**src/rtl/hazard_ctrl_pkg.sv**
```systemverilog
// Shared types and constants for the pipeline hazard controller.
package hazard_ctrl_pkg;

  localparam int unsigned REG_W       = 5;
  localparam int unsigned TUSE_W      = 2;
  localparam int unsigned CNT_W       = 4;
  localparam int unsigned STALL_CNT_W = 32;

  localparam logic [CNT_W-1:0]  MULT_CYC  = CNT_W'(5);
  localparam logic [CNT_W-1:0]  DIV_CYC   = CNT_W'(10);
  localparam logic [TUSE_W-1:0] TUSE_NONE = TUSE_W'(3);

  typedef enum logic [1:0] {
    IDLE = 2'd0,
    MULT = 2'd1,
    DIV  = 2'd2
  } md_state_e;

  // One source operand waits if a younger-needed value is still in flight in E or M; r0 never waits.
  function automatic logic src_stall(
    input logic [REG_W-1:0]  addr,
    input logic [TUSE_W-1:0] tuse,
    input logic [REG_W-1:0]  e_wa,
    input logic [TUSE_W-1:0] e_tnew,
    input logic [REG_W-1:0]  m_wa,
    input logic [TUSE_W-1:0] m_tnew
  );
    return (addr != '0) && (tuse != TUSE_NONE) &&
           (((addr == e_wa) && (e_tnew > tuse)) ||
            ((addr == m_wa) && (m_tnew > tuse)));
  endfunction

endpackage

```
**src/rtl/hazard_ctrl_md_timer.sv**
```systemverilog
// Mult/div occupancy timer: tracks the fixed-latency unit and flags overlapping starts.
module md_timer
  import hazard_ctrl_pkg::*;
(
  input  logic clk,
  input  logic reset,
  input  logic start,
  input  logic div,
  output logic busy,
  output logic err
);

  md_state_e        state, state_n;
  logic [CNT_W-1:0] cnt, cnt_n;
  logic             busy_n, err_n;

  always_ff @(posedge clk or negedge reset) begin
    if (!reset) begin
      state <= IDLE;
      cnt   <= '0;
      busy  <= 1'b0;
      err   <= 1'b0;
    end else begin
      state <= state_n;
      cnt   <= cnt_n;
      busy  <= busy_n;
      err   <= err_n;
    end
  end

  always_comb begin
    state_n = state;
    cnt_n   = cnt;
    err_n   = err;
    case (state)
      IDLE: begin
        if (start) begin
          state_n = div ? DIV : MULT;
          cnt_n   = div ? DIV_CYC : MULT_CYC;
        end
      end
      MULT, DIV: begin
        // A start while occupied is dropped; only the sticky error records it.
        if (start) err_n = 1'b1;
        if (cnt == CNT_W'(1)) begin
          state_n = IDLE;
          cnt_n   = '0;
        end else begin
          cnt_n = cnt - CNT_W'(1);
        end
      end
      default: begin
        state_n = IDLE;
        cnt_n   = '0;
      end
    endcase
    busy_n = (state_n != IDLE);
  end

endmodule

```
**src/rtl/hazard_ctrl.sv**
```systemverilog
// Decode-stage hazard detection: data and mult/div stalls, plus a saturating stall counter.
module hazard_ctrl
  import hazard_ctrl_pkg::*;
(
  input  logic                   clk,
  input  logic                   reset,
  input  logic [REG_W-1:0]       D_rs_addr,
  input  logic [REG_W-1:0]       D_rt_addr,
  input  logic [TUSE_W-1:0]      D_tuse_rs,
  input  logic [TUSE_W-1:0]      D_tuse_rt,
  input  logic [REG_W-1:0]       E_wa,
  input  logic [REG_W-1:0]       M_wa,
  input  logic [TUSE_W-1:0]      E_tnew,
  input  logic [TUSE_W-1:0]      M_tnew,
  input  logic                   D_md,
  input  logic                   E_md_start,
  input  logic                   E_md_div,
  output logic                   stall_F,
  output logic                   stall_D,
  output logic                   flush_E,
  output logic                   md_busy,
  output logic                   md_err,
  output logic [STALL_CNT_W-1:0] stall_cnt
);

  logic stall_rs, stall_rt, stall_md, stall;

  md_timer u_md_timer (
    .clk   (clk),
    .reset (reset),
    .start (E_md_start),
    .div   (E_md_div),
    .busy  (md_busy),
    .err   (md_err)
  );

  always_comb begin
    stall_rs = src_stall(D_rs_addr, D_tuse_rs, E_wa, E_tnew, M_wa, M_tnew);
    stall_rt = src_stall(D_rt_addr, D_tuse_rt, E_wa, E_tnew, M_wa, M_tnew);
    stall_md = D_md && (md_busy || E_md_start);
    stall    = stall_rs || stall_rt || stall_md;
  end

  assign stall_F = stall;
  assign stall_D = stall;
  assign flush_E = stall;

  always_ff @(posedge clk or negedge reset) begin
    if (!reset) begin
      stall_cnt <= '0;
    end else if (stall && (stall_cnt != '1)) begin
      stall_cnt <= stall_cnt + STALL_CNT_W'(1);
    end
  end

endmodule

```
**config.mk**
```make
export PLATFORM = asap7
export DESIGN_NAME = hazard_ctrl
export DESIGN_NICKNAME = d
export VERILOG_FILES = /design/src/rtl/hazard_ctrl_pkg.sv /design/src/rtl/hazard_ctrl_md_timer.sv /design/src/rtl/hazard_ctrl.sv
export SDC_FILE = /design/constraint.sdc
export NUM_CORES = 1
export LEC_CHECK = 0
export ABC_AREA = 1
export BUFFER_PORTS_ARGS = -buffer_cell BUFx2_ASAP7_75t_R
export CORE_ASPECT_RATIO = 1.75
export CORE_MARGIN = 1
export CORE_UTILIZATION = 55
export CORNER = BC
export CTS_CLUSTER_SIZE = 20
export DETAILED_ROUTE_END_ITERATION = 12
export PLACE_DENSITY = 0.82
export SLEW_MARGIN = 0
export SYNTH_ARGS = -nofsm -noshare
export SYNTH_HDL_FRONTEND = slang
export SYNTH_SLANG_ARGS = --single-unit
```
**constraint.sdc**
```tcl
# times in ps, capacitances in fF
create_clock -name clk -period 320 [get_ports clk]
set_clock_uncertainty 20 [all_clocks]
set_input_delay 16 -clock clk [delete_from_list [all_inputs] [get_ports clk]]
set_output_delay 16 -clock clk [all_outputs]
set_load 5 [all_outputs]
```
**asap7_excerpts/config.mk**
```make
# Excerpt of asap7/config.mk
# A value set with ?= is a default, which the design's own settings replace.
export DONT_USE_CELLS          = *x1p*_ASAP7* *xp*_ASAP7*
export DONT_USE_CELLS          += SDF* ICG*
export IO_PLACER_H             ?= M4
export IO_PLACER_V             ?= M5
export PLACE_DENSITY ?= 0.60
export MIN_ROUTING_LAYER       ?= M2
export MIN_CLK_ROUTING_LAYER   ?= M4
export MAX_ROUTING_LAYER       ?= M7
```
**asap7_excerpts/tech.lef**
```lef
# Excerpt of asap7/lef/asap7_tech_1x_201209.lef
LAYER M1
  TYPE ROUTING ;
  DIRECTION VERTICAL ;
  PITCH 0.036 ;
  WIDTH 0.018 ;
END M1
LAYER M2
  TYPE ROUTING ;
  DIRECTION HORIZONTAL ;
  WIDTH 0.018 ;
  PITCH 0.045 0.036 ;
END M2
LAYER M3
  TYPE ROUTING ;
  DIRECTION VERTICAL ;
  PITCH 0.036 ;
  WIDTH 0.018 ;
END M3
LAYER M4
  TYPE ROUTING ;
  DIRECTION HORIZONTAL ;
  PITCH 0.048 ;
  WIDTH 0.024 ;
END M4
LAYER M5
  TYPE ROUTING ;
  DIRECTION VERTICAL ;
  PITCH 0.048 ;
  WIDTH 0.024 ;
END M5
LAYER M6
  TYPE ROUTING ;
  DIRECTION HORIZONTAL ;
  PITCH 0.064 ;
  WIDTH 0.032 ;
END M6
LAYER M7
  TYPE ROUTING ;
  DIRECTION VERTICAL ;
  PITCH 0.064 ;
  WIDTH 0.032 ;
  TYPE ROUTING ;
  DIRECTION VERTICAL ;
END M7
# Excerpt of asap7/lef/asap7sc7p5t_28_R_1x_220121a.lef
SITE asap7sc7p5t
  CLASS CORE ;
  SIZE 0.054 BY 0.270 ;
END asap7sc7p5t
```
**asap7_excerpts/setRC.tcl**
```tcl
# Excerpt of asap7/setRC.tcl
# kohm/um and fF/um, for estimates until the routed wires are extracted.
set_layer_rc -layer M2 -resistance 4.62311E-02 -capacitance 1.84542E-01
set_layer_rc -layer M3 -resistance 3.63251E-02 -capacitance 1.53955E-01
set_layer_rc -layer M4 -resistance 2.03083E-02 -capacitance 1.89434E-01
set_layer_rc -layer M5 -resistance 1.93005E-02 -capacitance 1.71593E-01
set_layer_rc -layer M6 -resistance 1.18619E-02 -capacitance 1.76146E-01
set_layer_rc -layer M7 -resistance 1.25311E-02 -capacitance 1.47030E-01
set_wire_rc -signal -resistance 3.23151E-02 -capacitance 1.73323E-01
set_wire_rc -clock -resistance 5.13971E-02 -capacitance 1.44549E-01
```
**asap7_excerpts/cells.lib**
```liberty
/* An excerpt, not the whole library; the values are those that the flow read. Cells: for some kinds
   of gate, the type with the most total area after synthesis of run 1. It also covers part of the
   worst setup path after synthesis of run 1. Some of that path's arcs have their delay table, with
   only the index points near the path's slews and loads. Of an arc's conditions, only those that
   set its delay on the path are kept. All files have the units and conditions of the first.
   Everything else is left out. */
/* asap7/lib/NLDM/asap7sc7p5t_AO_RVT_FF_nldm_211120.lib.gz */
library (asap7sc7p5t_AO_RVT_FF_nldm_211120) {
  delay_model : table_lookup;
  capacitive_load_unit (1,ff);
  leakage_power_unit : "1pW";
  time_unit : "1ps";
  voltage_unit : "1V";
  input_threshold_pct_fall : 50;
  input_threshold_pct_rise : 50;
  nom_temperature : 0;
  nom_voltage : 0.77;
  output_threshold_pct_fall : 50;
  output_threshold_pct_rise : 50;
  slew_lower_threshold_pct_fall : 10;
  slew_lower_threshold_pct_rise : 10;
  slew_upper_threshold_pct_fall : 90;
  slew_upper_threshold_pct_rise : 90;
  operating_conditions (PVT_0P77V_0C) {
    process : 1;
    temperature : 0;
    voltage : 0.77;
  }
  lu_table_template (delay_template_7x7_x1) {
    variable_1 : input_net_transition;
    variable_2 : total_output_net_capacitance;
  }
  cell (AOI21x1_ASAP7_75t_R) {
    area : 0.11664;
    pin (Y) {
      direction : output;
      function : "(!A1 * !B) + (!A2 * !B)";
      max_capacitance : 23.04;
      timing () {
        related_pin : "B";
        timing_sense : negative_unate;
        timing_type : combinational;
        when : "(A1 * !A2)";
        cell_rise (delay_template_7x7_x1) {
          index_1 ("10, 20, 40");
          index_2 ("5.76, 11.52");
          values ( \
            "22.0752, 36.696", \
            "25.2913, 39.8242", \
            "31.6689, 46.3363" \
          );
        }
      }
    }
    pin (A1) {
      direction : input;
      capacitance : 1.23979;
    }
    pin (A2) {
      direction : input;
      capacitance : 1.08977;
    }
    pin (B) {
      direction : input;
      capacitance : 1.24162;
    }
  }
}
/* asap7/lib/NLDM/asap7sc7p5t_INVBUF_RVT_FF_nldm_220122.lib.gz */
library (asap7sc7p5t_INVBUF_RVT_FF_nldm_211120) {
  lu_table_template (delay_template_7x7_x1) {
    variable_1 : input_net_transition;
    variable_2 : total_output_net_capacitance;
  }
  cell (BUFx12f_ASAP7_75t_R) {
    area : 0.26244;
    pin (Y) {
      direction : output;
      function : "A";
      max_capacitance : 368.64;
      timing () {
        related_pin : "A";
        timing_sense : positive_unate;
        timing_type : combinational;
        cell_rise (delay_template_7x7_x1) {
          index_1 ("40, 80");
          index_2 ("5.76, 11.52, 23.04");
          values ( \
            "19.1883, 21.0962, 24.3763", \
            "23.5832, 25.5927, 28.9187" \
          );
        }
      }
    }
    pin (A) {
      direction : input;
      capacitance : 2.60175;
    }
  }
  cell (INVx2_ASAP7_75t_R) {
    area : 0.05832;
    pin (Y) {
      direction : output;
      function : "!A";
      max_capacitance : 92.16;
      timing () {
        related_pin : "A";
        timing_sense : negative_unate;
        timing_type : combinational;
        cell_fall (delay_template_7x7_x1) {
          index_1 ("20, 40");
          index_2 ("5.76, 11.52, 23.04");
          values ( \
            "14.151, 21.0103, 34.3626", \
            "18.3764, 26.9845, 40.8532" \
          );
        }
      }
    }
    pin (A) {
      direction : input;
      capacitance : 1.32045;
    }
  }
}
/* asap7/lib/NLDM/asap7sc7p5t_SIMPLE_RVT_FF_nldm_211120.lib.gz */
library (asap7sc7p5t_SIMPLE_RVT_FF_nldm_250407) {
  lu_table_template (delay_template_7x7) {
    variable_1 : input_net_transition;
    variable_2 : total_output_net_capacitance;
  }
  cell (NAND2x2_ASAP7_75t_R) {
    area : 0.1458;
    cell_leakage_power : 146.047;
    leakage_power () {
      value : 146.047;
    }
    pin (Y) {
      direction : output;
      function : "(!A) + (!B)";
      max_capacitance : 92.16;
      timing () {
        related_pin : "B";
        timing_sense : negative_unate;
        timing_type : combinational;
        cell_fall (delay_template_7x7) {
          index_1 ("5, 10, 20, 40");
          index_2 ("1.44, 2.88");
          values ( \
            "5.19586, 6.74077", \
            "6.33679, 8.18775", \
            "7.66387, 10.1078", \
            "9.16517, 12.4305" \
          );
        }
      }
    }
    pin (A) {
      direction : input;
      capacitance : 2.09909;
    }
    pin (B) {
      direction : input;
      capacitance : 2.22176;
    }
  }
  cell (NOR3x2_ASAP7_75t_R) {
    area : 0.2916;
    pin (Y) {
      direction : output;
      function : "(!A * !B * !C)";
      max_capacitance : 92.16;
      timing () {
        related_pin : "B";
        timing_sense : negative_unate;
        timing_type : combinational;
        cell_fall (delay_template_7x7) {
          index_1 ("10, 20, 40");
          index_2 ("1.44, 2.88, 5.76");
          values ( \
            "9.97572, 11.8499, 15.4233", \
            "12.5622, 14.7487, 18.503", \
            "16.1095, 18.8901, 23.7574" \
          );
        }
      }
    }
    pin (A) {
      direction : input;
      capacitance : 2.90047;
    }
    pin (B) {
      direction : input;
      capacitance : 2.83544;
    }
    pin (C) {
      direction : input;
      capacitance : 2.63188;
    }
  }
  cell (XOR2x2_ASAP7_75t_R) {
    area : 0.16038;
    cell_leakage_power : 157.72;
    leakage_power () {
      value : 157.72;
    }
    pin (Y) {
      direction : output;
      function : "(A * !B) + (!A * B)";
      max_capacitance : 92.16;
    }
    pin (A) {
      direction : input;
      capacitance : 0.995826;
    }
    pin (B) {
      direction : input;
      capacitance : 1.08174;
    }
  }
}
/* asap7/lib/NLDM/asap7sc7p5t_SEQ_RVT_FF_nldm_220123.lib */
library (asap7sc7p5t_SEQ_RVT_FF_nldm_220123) {
  cell (DFFASRHQNx1_ASAP7_75t_R) {
    area : 0.37908;
    leakage_power () {
      value : 190.671;
    }
    pin (QN) {
      direction : output;
      function : "IQN";
      max_capacitance : 46.08;
    }
    pin (CLK) {
      direction : input;
      capacitance : 0.503152;
    }
    pin (D) {
      direction : input;
      capacitance : 0.623429;
    }
    pin (RESETN) {
      direction : input;
      capacitance : 0.802909;
    }
    pin (SETN) {
      direction : input;
      capacitance : 1.16446;
    }
    ff (IQN,IQNN) {
      clear : "!SETN";
      clocked_on : "CLK";
      next_state : "!D";
      preset : "!RESETN";
    }
  }
}
```
Word level (Yosys, flattened, before mapping):

Index checks and enable logic that the tools add are counted.

* register bits after elaboration: 40
* input bits: 33

* add/sub/neg operators: 2
* order comparisons: 4
* equal/unequal tests: 11
* muxes and demuxes: 8
* reduce and logical (&&, ||, !) cells: 21

Operators with widths (number)
* 32-bit by 1-bit adder with 32-bit output (second input constant): 1
* 32-bit inequality test (second input constant): 1
* 5-bit equality test: 4
* 4-bit two-way mux: 3
* 1-bit logical AND: 10
* 5-bit nonzero test: 2
* 2-bit > comparator: 4
* 4-bit case mux with 2 select lines: 1
* 2-bit two-way mux: 3
* 2-bit inequality test (second input constant): 3
* 1-bit logical OR: 5
* 4-bit by 1-bit equality test with 1-bit output (second input constant): 1
* 2-bit case mux with 2 select lines: 1
* 4-bit by 1-bit subtractor with 4-bit output (second input constant): 1
* 2-bit by 1-bit equality test with 1-bit output (second input constant): 1
* 2-bit equality test (second input constant): 1
* 2-bit zero test: 1
* 2-bit AND reduction: 1
* 2-bit nonzero test: 1
* 2-bit OR reduction: 1

Logic depth before layout (Yosys ltp):

Gate-level depths: netlist of run 1.

* depth in word-level cells: 7
* gate-level depth with buffers: 11
* gate-level depth less buffers: 10

Modules after synthesis:

Synthesis of run 1 repeated with hierarchy kept, for this count alone.

* cell total of the unflattened synthesis: 407
* area total of the unflattened synthesis: 55.521 µm²

Modules (own cells, without submodules)
* hazard_ctrl: instances 1, cells an instance 345, area an instance 47.239 µm², seq. area each 12.131 µm²
* md_timer: instances 1, cells an instance 62, area an instance 8.281 µm², seq. area each 3.033 µm²

Worst setup path after synthesis of run 1:

No wires, ideal clock.

* path kind: register -> register
* from: register stall_cnt[12]
* to: register stall_cnt[27]
* arrival time: 219.5 ps
* required time: 285.1 ps
* slack: 65.6 ps
* stages on the path, launching flop included: 10
* buffers on the path: 1
* cell sequence: DFFASRHQNx1 -> INVx2 -> NAND2x1 -> NOR3x2 -> NAND3x2 -> NOR3x2 -> AOI21x1 -> BUFx12f -> NAND2x2 -> NAND2x2

* cells in the longest elaborated chain, start to end: 2
* elaborated cells between the ends (all ways): 3
* those cells by class: add/sub: 1; eq/ne: 1; reduce/logical: 1

RTL lines
* from (decl): line hazard_ctrl.sv:23 `output logic [STALL_CNT_W-1:0] stall_cnt`
* from (signal assigned): line hazard_ctrl.sv:52 `stall_cnt <= stall_cnt + STALL_CNT_W'(1);`
* branches (longest 2 deep; another with 32-bit by 1-bit adder with 32-bit output)

Parallel ways; which one is timed is not known.
A chain may end at the register's enable or synchronous reset.

Worst setup path in the final report of run 1:

* from: register stall_cnt[1]
* to: register stall_cnt[7]

Same word-level chain as after synthesis.

Use of the excerpt's cells after synthesis of run 1:

Cells by type
* DFFASRHQNx1: number 40, total area 15.163 µm²
* NAND2x2: number 61, total area 8.894 µm²
* XOR2x2: number 27, total area 4.330 µm²
* AOI21x1: number 11, total area 1.283 µm²
* NOR3x2: number 3, total area 0.875 µm²
* BUFx12f: number 3, total area 0.787 µm²
* INVx2: number 3, total area 0.175 µm²
* types not in the excerpt (24): number 242, total area 22.307 µm²
* total: number 390, total area 53.815 µm²

Slew, load and delay along the worst setup path after synthesis of run 1:

No wires, ideal clock.

* path kind: register -> register
* clock arrival at the launching flip-flop: 0.0 ps

Arcs
* DFFASRHQNx1: timing arc CLK to QN, transitions rise to rise, input slew 0.0 ps, load 4.12 fF, cell delay 49.0 ps
* INVx2: timing arc A to Y, transitions rise to fall, input slew 34.5 ps, load 7.46 fF, cell delay 19.6 ps
* NAND2x1: timing arc B to Y, transitions fall to rise, input slew 25.2 ps, load 3.79 fF, cell delay 21.3 ps
* NOR3x2: timing arc B to Y, transitions rise to fall, input slew 29.8 ps, load 4.38 fF, cell delay 19.0 ps
* NAND3x2: timing arc B to Y, transitions fall to rise, input slew 23.2 ps, load 4.92 fF, cell delay 20.3 ps
* NOR3x2: timing arc A to Y, transitions rise to fall, input slew 27.7 ps, load 2.97 fF, cell delay 14.2 ps
* AOI21x1: timing arc B to Y, transitions fall to rise, input slew 22.4 ps, load 8.72 fF, cell delay 33.5 ps
* BUFx12f: timing arc A to Y, transitions rise to rise, input slew 56.0 ps, load 22.18 fF, cell delay 25.9 ps
* NAND2x2: timing arc B to Y, transitions rise to fall, input slew 17.7 ps, load 2.04 fF, cell delay 8.3 ps
* NAND2x2: timing arc A to Y, transitions fall to rise, input slew 10.5 ps, load 0.62 fF, cell delay 8.3 ps

* arrival time: 219.5 ps
* required time: 285.1 ps
* slack: 65.6 ps

==> results of run 1 <==
==> layout by cell type, fill, tap and decap left out, types with 2 or more instances in the layout <==
master and n:
AND2x2 8, AND3x1 7, AND4x1 2, AO21x1 4
AO32x1 3, AOI211x1 2, AOI21x1 11, AOI22x1 2
BUFx2 82, BUFx3 2, BUFx4 5, BUFx6f 4
DFFASRHQNx1 40, INVx1 53, INVx2 3, INVx3 3
NAND2x1 30, NAND2x2 61, NAND3x1 4, NOR2x1 42
NOR2x2 2, NOR3x1 3, NOR3x2 3, OA21x2 5
OAI21x1 37, OR2x2 2, OR4x1 3, TIEHIx1 40
XNOR2x2 16, XOR2x2 27
==> critical path, delay by kind of cell (launching register included) <==
family                 cells  cell delay, ps
buffers and inverters      1              32
flip-flops                 1              55
AND/OR/NAND/NOR            7             113
AO/OA/AOI/OAI              1              43
==> final cells by class <==
type | instances | share of cell area
inverter | 58 | 0.04105
tap | 96 | 0.04355
timing repair buffer | 87 | 0.1037
tie | 40 | 0.02722
clock buffer | 7 | 0.01270
sequential | 40 | 0.2359
clock inverter | 1 | 0.001134
multi-input combinational | 277 | 0.5348
==> sequential cells by signal, indices dropped and copies added (netlist names) <==
register	flops
u_md_timer.cnt	4
u_md_timer.busy	1
u_md_timer.err	1
stall_cnt	32
u_md_timer.state	2
==> routing by layer <==
layer / part of all wire / GRT usage / up-vias
M7: 0 / 0 / -
M2: 0.29 / 0.1503 / 1915
M5: 0.034 / 0.02908 / 0
M6: 0 / 0 / 0
M4: 0.076 / 0.03086 / 35
M1: - / - / 1397
M3: 0.60 / 0.2166 / 137
==> stage by stage <==
stage / total power [mW] / util / instance area, um2 / hold slack, ps
2_1_floorplan: 0.5116 / - / 55.52 / -20.90
3_3_place_gp: 0.5526 / 0.6521 / 62.52 / 15.13
3_5_place_dp: 0.5566 / 0.6521 / 62.52 / 15.38
4_1_cts: 0.6927 / 0.6705 / 64.28 / 10.54
5_1_grt: 0.7134 / 0.6705 / 64.28 / 13.22
6_report: 0.6880 / 0.6705 / 64.28 / 0.7072
==> logic make-up after synthesis <==
kind of cell	Yosys count	share of synthesized area
and+or+nand+nor	169	0.3695
buffers and inverters	72	0.07857
AOI/OAI and AO/OA	65	0.1412
xor gates and xnor gates	43	0.1281
DFF	40	0.2818
other	1	0.0008128
==> power groups by stage <==
stage	clock (mW)	combinational [mW]	sequential, mW
after detailed placement	0	0.350	0.207
after CTS	0.131	0.358	0.203
final	0.129	0.356	0.203
after floorplan	0	0.309	0.203
after global routing	0.136	0.372	0.206
after global placement	0	0.347	0.206
==> repair_timing <==
| item | 4_1_cts | 5_1_grt |
|---|---|---|
| hold buffers | 12 | 0 |
| setup buffers | 0 | 0 |
| resized for setup | 0 | 0 |
| endpoints found under the hold margin | 47 | 0 |
==> final timing paths <==
path	depth (start not counted)	end	slack (ps)
max in group asynchronous	4	stall_cnt[28]	234
hold reg to reg	1	u_md_timer.cnt[2]	27
setup reg to reg	9	stall_cnt[7]	36
setup / recovery	9	stall_cnt[7]	36
hold / removal	4	stall_cnt[8]	0.7
min in group clk	7	u_md_timer.cnt[2]	13
==> metrics, run 1 <==
actual slew at the worst max-slew pin=160.7 ps; Slew headroom=0.4977; Async S/R FF share, synth=1.000; wire length on M2=roughly 280 um; top cell types by occurrence after synthesis=NAND2x2 (61), INVx1 (53), NOR2x1 (42); CTS Buffer Depth=2; Setup crit end kind=flop; CP Launch Type=flop; first-pass GRT wire length=1.638 mm; htree depth=2; Seq cells post-synth=40; top cells by area, synth=DFFASRHQNx1 (28%), NAND2x2 (17%), XOR2x2 (8.0%); initial drt markers=35; worst r2r src=stall_cnt[1]; outcome=finished clean; Clock power frac=0.188; largest net degree at the start of global routing=41; die height=15.09 um; die width=approximately 9.5 um; final worst path period share=0.8876; Yosys top cell area share=0.2818; Arr. time, crit path=294 ps; post-synthesis cell count=between 300 and 400; Post-DP HPWL=approximately 800 um; share of cells above drive strength 1=0.4431; Core ar.=95.88 um2; CP most frequent cell=NAND2x2; routed len/inst=about 1.6 um; Top FF cell, synth=DFFASRHQNx1; Synthesis Warnings=1; IO Port Bufs=69; crit path time final=284.0 ps; Hold Path Class=primary input to asynchronous set/reset pin; Worst-path clk slew=19 ps; drt total wl=968 um; gr ovfl total=0; power per cell area=10700 mW/mm2; fill count=495; Setup Viol. Count Final=0; CTS tree=built; worst setup margin=between 30 and 40 ps; cell row count=48; cell taking the most area after synthesis=DFFASRHQNx1; routed wl M3=577 um; Worst path slowest cell=DFFASRHQNx1; Synth Area per Inst=0.1380 um2; FMAX=3521 MHz; remaining antenna violation count after routing=0; Post-route DRC=0; Int Pwr=386.8 uW; WS Path Type=flop to flop; area of the die=between 100 and 150 um2; Tot GR Track Use=0.08922; M4 wire len=74 um; DRT Pass-1 Iters=4; register area share after synthesis=0.2818; initial core utilization=0.5613; clock latency on the worst-skew pair=between 40 and 50 ps; most common cell in the netlist=NAND2x2; antenna diode instance count=0; CP max FO=9; RSZ-0062 raised after global routing=false; via count=3484; Post-Syn Area=53.82 um2; Ports=70; sequential share of power=0.295; sw frac=0.4377; total CTS buffers=5; fin nets=542; Logic pwr share=0.517; FF+latch area=between 15 and 20 um2; final hold vios=0; Multi-input gate area=between 30 and 40 um2; vias in the first global route=3678; synth unique cells=31; fin cells=about 600; Setup WS pre-CTS=39.67 ps; placed cell count=586; Psw=approximately 300 uW; P&R area growth vs syn=19.45%; Req. time, crit path=330 ps; total negative slack=0 ps; DR vias/cell=5.749; crit-path cells=NOR2x2 > NAND2x2 > NOR3x2 > NAND3x2 > NOR3x2 > AOI21x1 > BUFx6f > NAND2x2 > NAND2x2; Worst VDD drop=4.768 mV; slowest stage delay, CP=55 ps; Root Driver=BUFx4; fin. max-slew vios=0; Lkg Pwr=~36 nW; max cap viols=0; Final Wtd Congestion=0.5842; clock sink total=40; beginning of the critical path=stall_cnt[1]
Note: power is estimated with default switching activity, not from simulation.
==> run 2, diff against run 1 <==
--- a/config.mk
+++ b/config.mk
@@ -5,7 +5,6 @@
 export SDC_FILE = /design/constraint.sdc
 export NUM_CORES = 1
 export LEC_CHECK = 0
-export ABC_AREA = 1
 export BUFFER_PORTS_ARGS = -buffer_cell BUFx2_ASAP7_75t_R
 export CORE_ASPECT_RATIO = 1.75
 export CORE_MARGIN = 1
@@ -13,7 +12,7 @@
 export CORNER = BC
 export CTS_CLUSTER_SIZE = 20
 export DETAILED_ROUTE_END_ITERATION = 12
-export PLACE_DENSITY = 0.82
+export PLACE_DENSITY = 0.85
 export SLEW_MARGIN = 0
 export SYNTH_ARGS = -nofsm -noshare
 export SYNTH_HDL_FRONTEND = slang
==> metrics, run 2 <==
Root Driver=BUFx4 (unchanged); Setup Viol. Count Final=0 (unchanged); commonest non-fill, non-tap cell in the layout=BUFx2 (unchanged); Setup crit end kind=flop (unchanged); worst setup margin=29.54 ps (was 35.97 ps); r2r endpoint=stall_cnt[3] (was stall_cnt[7]); Worst path slowest cell=DFFASRHQNx1 (unchanged); top cell types by occurrence after synthesis=INVx1 (51), DFFASRHQNx1 (40), XNOR2x2 (26) (was NAND2x2 (61), INVx1 (53), NOR2x1 (42)); crit-path cells=OR4x2 > OR5x1 > OR4x2 > OR2x6 > AND4x2 > NAND2x1 > XNOR2x2 (was NOR2x2 > NAND2x2 > NOR3x2 > NAND3x2 > NOR3x2 > AOI21x1 > BUFx6f > NAND2x2 > NAND2x2); CP Launch Type=flop (unchanged); final worst path period share=0.9077 (was 0.8876); top register by number of flip-flops=stall_cnt (unchanged); Final Wtd Congestion=0.5802 (was 0.5842); Core ar.=67.65 um2 (was 95.88 um2); Worst-path clk slew=18 ps (was 19 ps); Yosys top cell area share=0.3938 (was 0.2818); CP Depth=7 (was 9); post-CTS setup buffer count=0 (unchanged); number of flip-flops in the largest register=32 (unchanged); CP max FO=23 (was 9); Seq cells post-synth=40 (unchanged); P&R area growth vs syn=25.10% (was 19.45%); Ports=70 (unchanged); IO Port Bufs=69 (unchanged); final hold vios=0 (unchanged); synth unique cells=38 (was 31); Slew headroom=0.6032 (was 0.4977); RSZ-0062 raised after global routing=false (unchanged); fill count=367 (was 495); share of cells above drive strength 1=0.3848 (was 0.4431); clock sink total=40 (unchanged); top cells by area, synth=DFFASRHQNx1 (39%), XNOR2x2 (11%), XNOR2x1 (9.1%) (was DFFASRHQNx1 (28%), NAND2x2 (17%), XOR2x2 (8.0%)); Hold Path Class=primary input to flop (was primary input to asynchronous set/reset pin); clock latency on the worst-skew pair=43 ps (about the same); worst hold endpoint=u_md_timer.cnt[3]; CTS Buffer Depth=2 (unchanged); fin. max-slew vios=0 (unchanged); CP most frequent cell=OR4x2 (was NAND2x2); Largest regs=stall_cnt x32, u_md_timer.cnt x4, u_md_timer.state x2 (unchanged); Arr. time, crit path=300 ps (was 294 ps); Hold Crit Start=E_md_start; htree depth=2 (unchanged); Tot Pwr=820.4 uW (was 688.0 uW); total negative slack=0 ps (unchanged); WS Path Type=flop to flop (unchanged); die height=13.07 um (was 15.09 um); Tot GR Track Use=0.08834 (was 0.08922); Post-DP HPWL=595.5 um (was 797.3 um); first-pass GRT wire length=1.214 mm (was 1.638 mm); routed len/inst=1.574 um (was 1.597 um); wire length on M2=204 um (was 283 um); crit path time final=290.5 ps (was 284.0 ps); Synth Area per Inst=0.1448 um2 (was 0.1380 um2); initial core utilization=0.5692 (was 0.5613); antenna diode instance count=0 (unchanged); gr ovfl total=0 (unchanged); CTS tree=built (unchanged); M4 wire len=74 um (unchanged); register area share after synthesis=0.3938 (was 0.2818); largest net degree at the start of global routing=41 (unchanged); cell taking the most area after synthesis=DFFASRHQNx1 (unchanged); DR vias/cell=5.838 (was 5.749); Top FF cell, synth=DFFASRHQNx1 (unchanged); actual slew at the worst max-slew pin=127.0 ps (was 160.7 ps); Synthesis Warnings=1 (unchanged); register-to-register setup slack=30 ps (was 36 ps); fin nets=414 (was 542); worst-case reg-to-reg path depth=7 (was 9); vias in the first global route=2742 (was 3678); power per cell area=17030 mW/mm2 (was 10700 mW/mm2); Worst VDD drop=6.087 mV (was 4.768 mV); post-synthesis cell count=266 (was 390); Post-route DRC=0 (unchanged); Post-Syn Area=38.51 um2 (was 53.82 um2); Hold Path Depth=5; routed wl M3=413 um (was 577 um); cell row count=40 (was 48); most common cell in the netlist=INVx1 (was NAND2x2); DRT Pass-1 Iters=3 (was 4); total CTS buffers=5 (unchanged); slowest stage delay, CP=52 ps (was 55 ps); drt total wl=727 um (was 968 um); via count=2697 (was 3484); Async S/R FF share, synth=1.000 (unchanged); Post-CTS Resized=0 (unchanged); most frequent cells in the layout=BUFx2 (76), INVx1 (51), DFFASRHQNx1 (40), TIEHIx1 (40), XNOR2x2 (26) (was BUFx2 (82), NAND2x2 (61), INVx1 (53)); die width=8.325 um (was 9.477 um); FMAX=3443 MHz (was 3521 MHz); CP top delay family=simple AND/OR/NAND/NOR gates (unchanged); initial drt markers=68 (was 35); Lkg Pwr=28.48 nW (was 35.90 nW); area of the die=108.8 um2 (was 143.0 um2); worst r2r src=stall_cnt[22] (was stall_cnt[1]); max cap viols=0 (unchanged); CP bufs+invs=0 (was 1); Req. time, crit path=330 ps (about the same); remaining antenna violation count after routing=0 (unchanged); outcome=finished clean (unchanged); Setup WS pre-CTS=35.93 ps (was 39.67 ps)
-- run 2: cell count changes in the layout (fill, tap and decap cells not counted), sizes merged, moves of 7 or more --
cell,previous run,this run
AND3,7,19
OR3,0,11
AND4,2,9
OAI21,37,1
XNOR2,16,46
NOR2,44,11
AO22,0,7
XOR2,27,1
BUF,94,83
NAND2,91,4
AND5,1,8
AOI21,11,2
-- run 2: tightest hold or removal path, stage by stage --
cell and delay [ps]:
BUFx2 10, BUFx2 20, INVx1 11, NAND2x1 6, AO22x1 13
-- run 2: metrics by stage --
step / cell area (um2) / hold WS [ps] / instances / utilization
finish: 48.17 / 2.831 / 462 / 0.7121
global route: 48.17 / 3.726 / 462 / 0.7121
CTS: 48.17 / 2.001 / 462 / 0.7121
detailed placement: 46.80 / 22.02 / 447 / 0.6918
global placement: 46.80 / 21.09 / 447 / 0.6918
floorplan: 40.21 / -20.90 / 305 / -
-- run 2: final cells by class --
cell class                 instances  area [um2]  share of cell area
tap                               80       2.333             0.04843
tie                               40       1.750             0.03632
inverter                          51       2.231             0.04631
clock inverter                     2      0.1750            0.003632
sequential                        40       15.16              0.3148
multi-input combinational        166       20.21              0.4195
clock buffer                       6      0.6853             0.01423
timing repair buffer              77       5.628              0.1168
-- run 2: worst max-delay path by stage --
| stage | start | end | slack [ps] |
|---|---|---|---|
| final | stall_cnt[22] | stall_cnt[3] | 30 |
| after global routing | stall_cnt[22] | stall_cnt[3] | 25 |
| after CTS | stall_cnt[22] | stall_cnt[3] | 33 |
| after detailed placement | stall_cnt[22] | stall_cnt[3] | 36 |
| after global placement | stall_cnt[22] | stall_cnt[3] | 41 |
| after floorplan | stall_cnt[22] | stall_cnt[4] | 55 |
-- run 2: report_power, final --
part	leakage [nW]	internal (mW)	switching, mW
Sequential	4.86	0.249	0.0679
Clock	0.663	0.0554	0.0658
Combinational	23.0	0.184	0.198
-- run 2: what timing repair did --
action | in CTS | in global routing
hold endpoints to repair | 48 | 0
endpoints found under the setup margin | 0 | 0
hold buffers | 7 | 0
-- run 2: cells by family (layout without fill, tap and decap cells) --
group / Yosys count / in the layout / synth area share
simple gates: 84 / 84 / 0.2211
buf+inv: 59 / 136 / 0.08027
xor+xnor: 47 / 47 / 0.2033
flops: 40 / 40 / 0.3938
compound gates: 33 / 33 / 0.09353
fa+ha+maj: 2 / 2 / 0.006816
other cells: 1 / 40 / 0.001136
-- run 2: metal layers --
metal	GRT usage	vias up	share of wire
M7	0	-	0
M6	0	0	0
M5	0.03422	0	0.047
M4	0.03882	38	0.10
M3	0.2040	149	0.57
M2	0.1525	1471	0.28
M1	-	1039	-
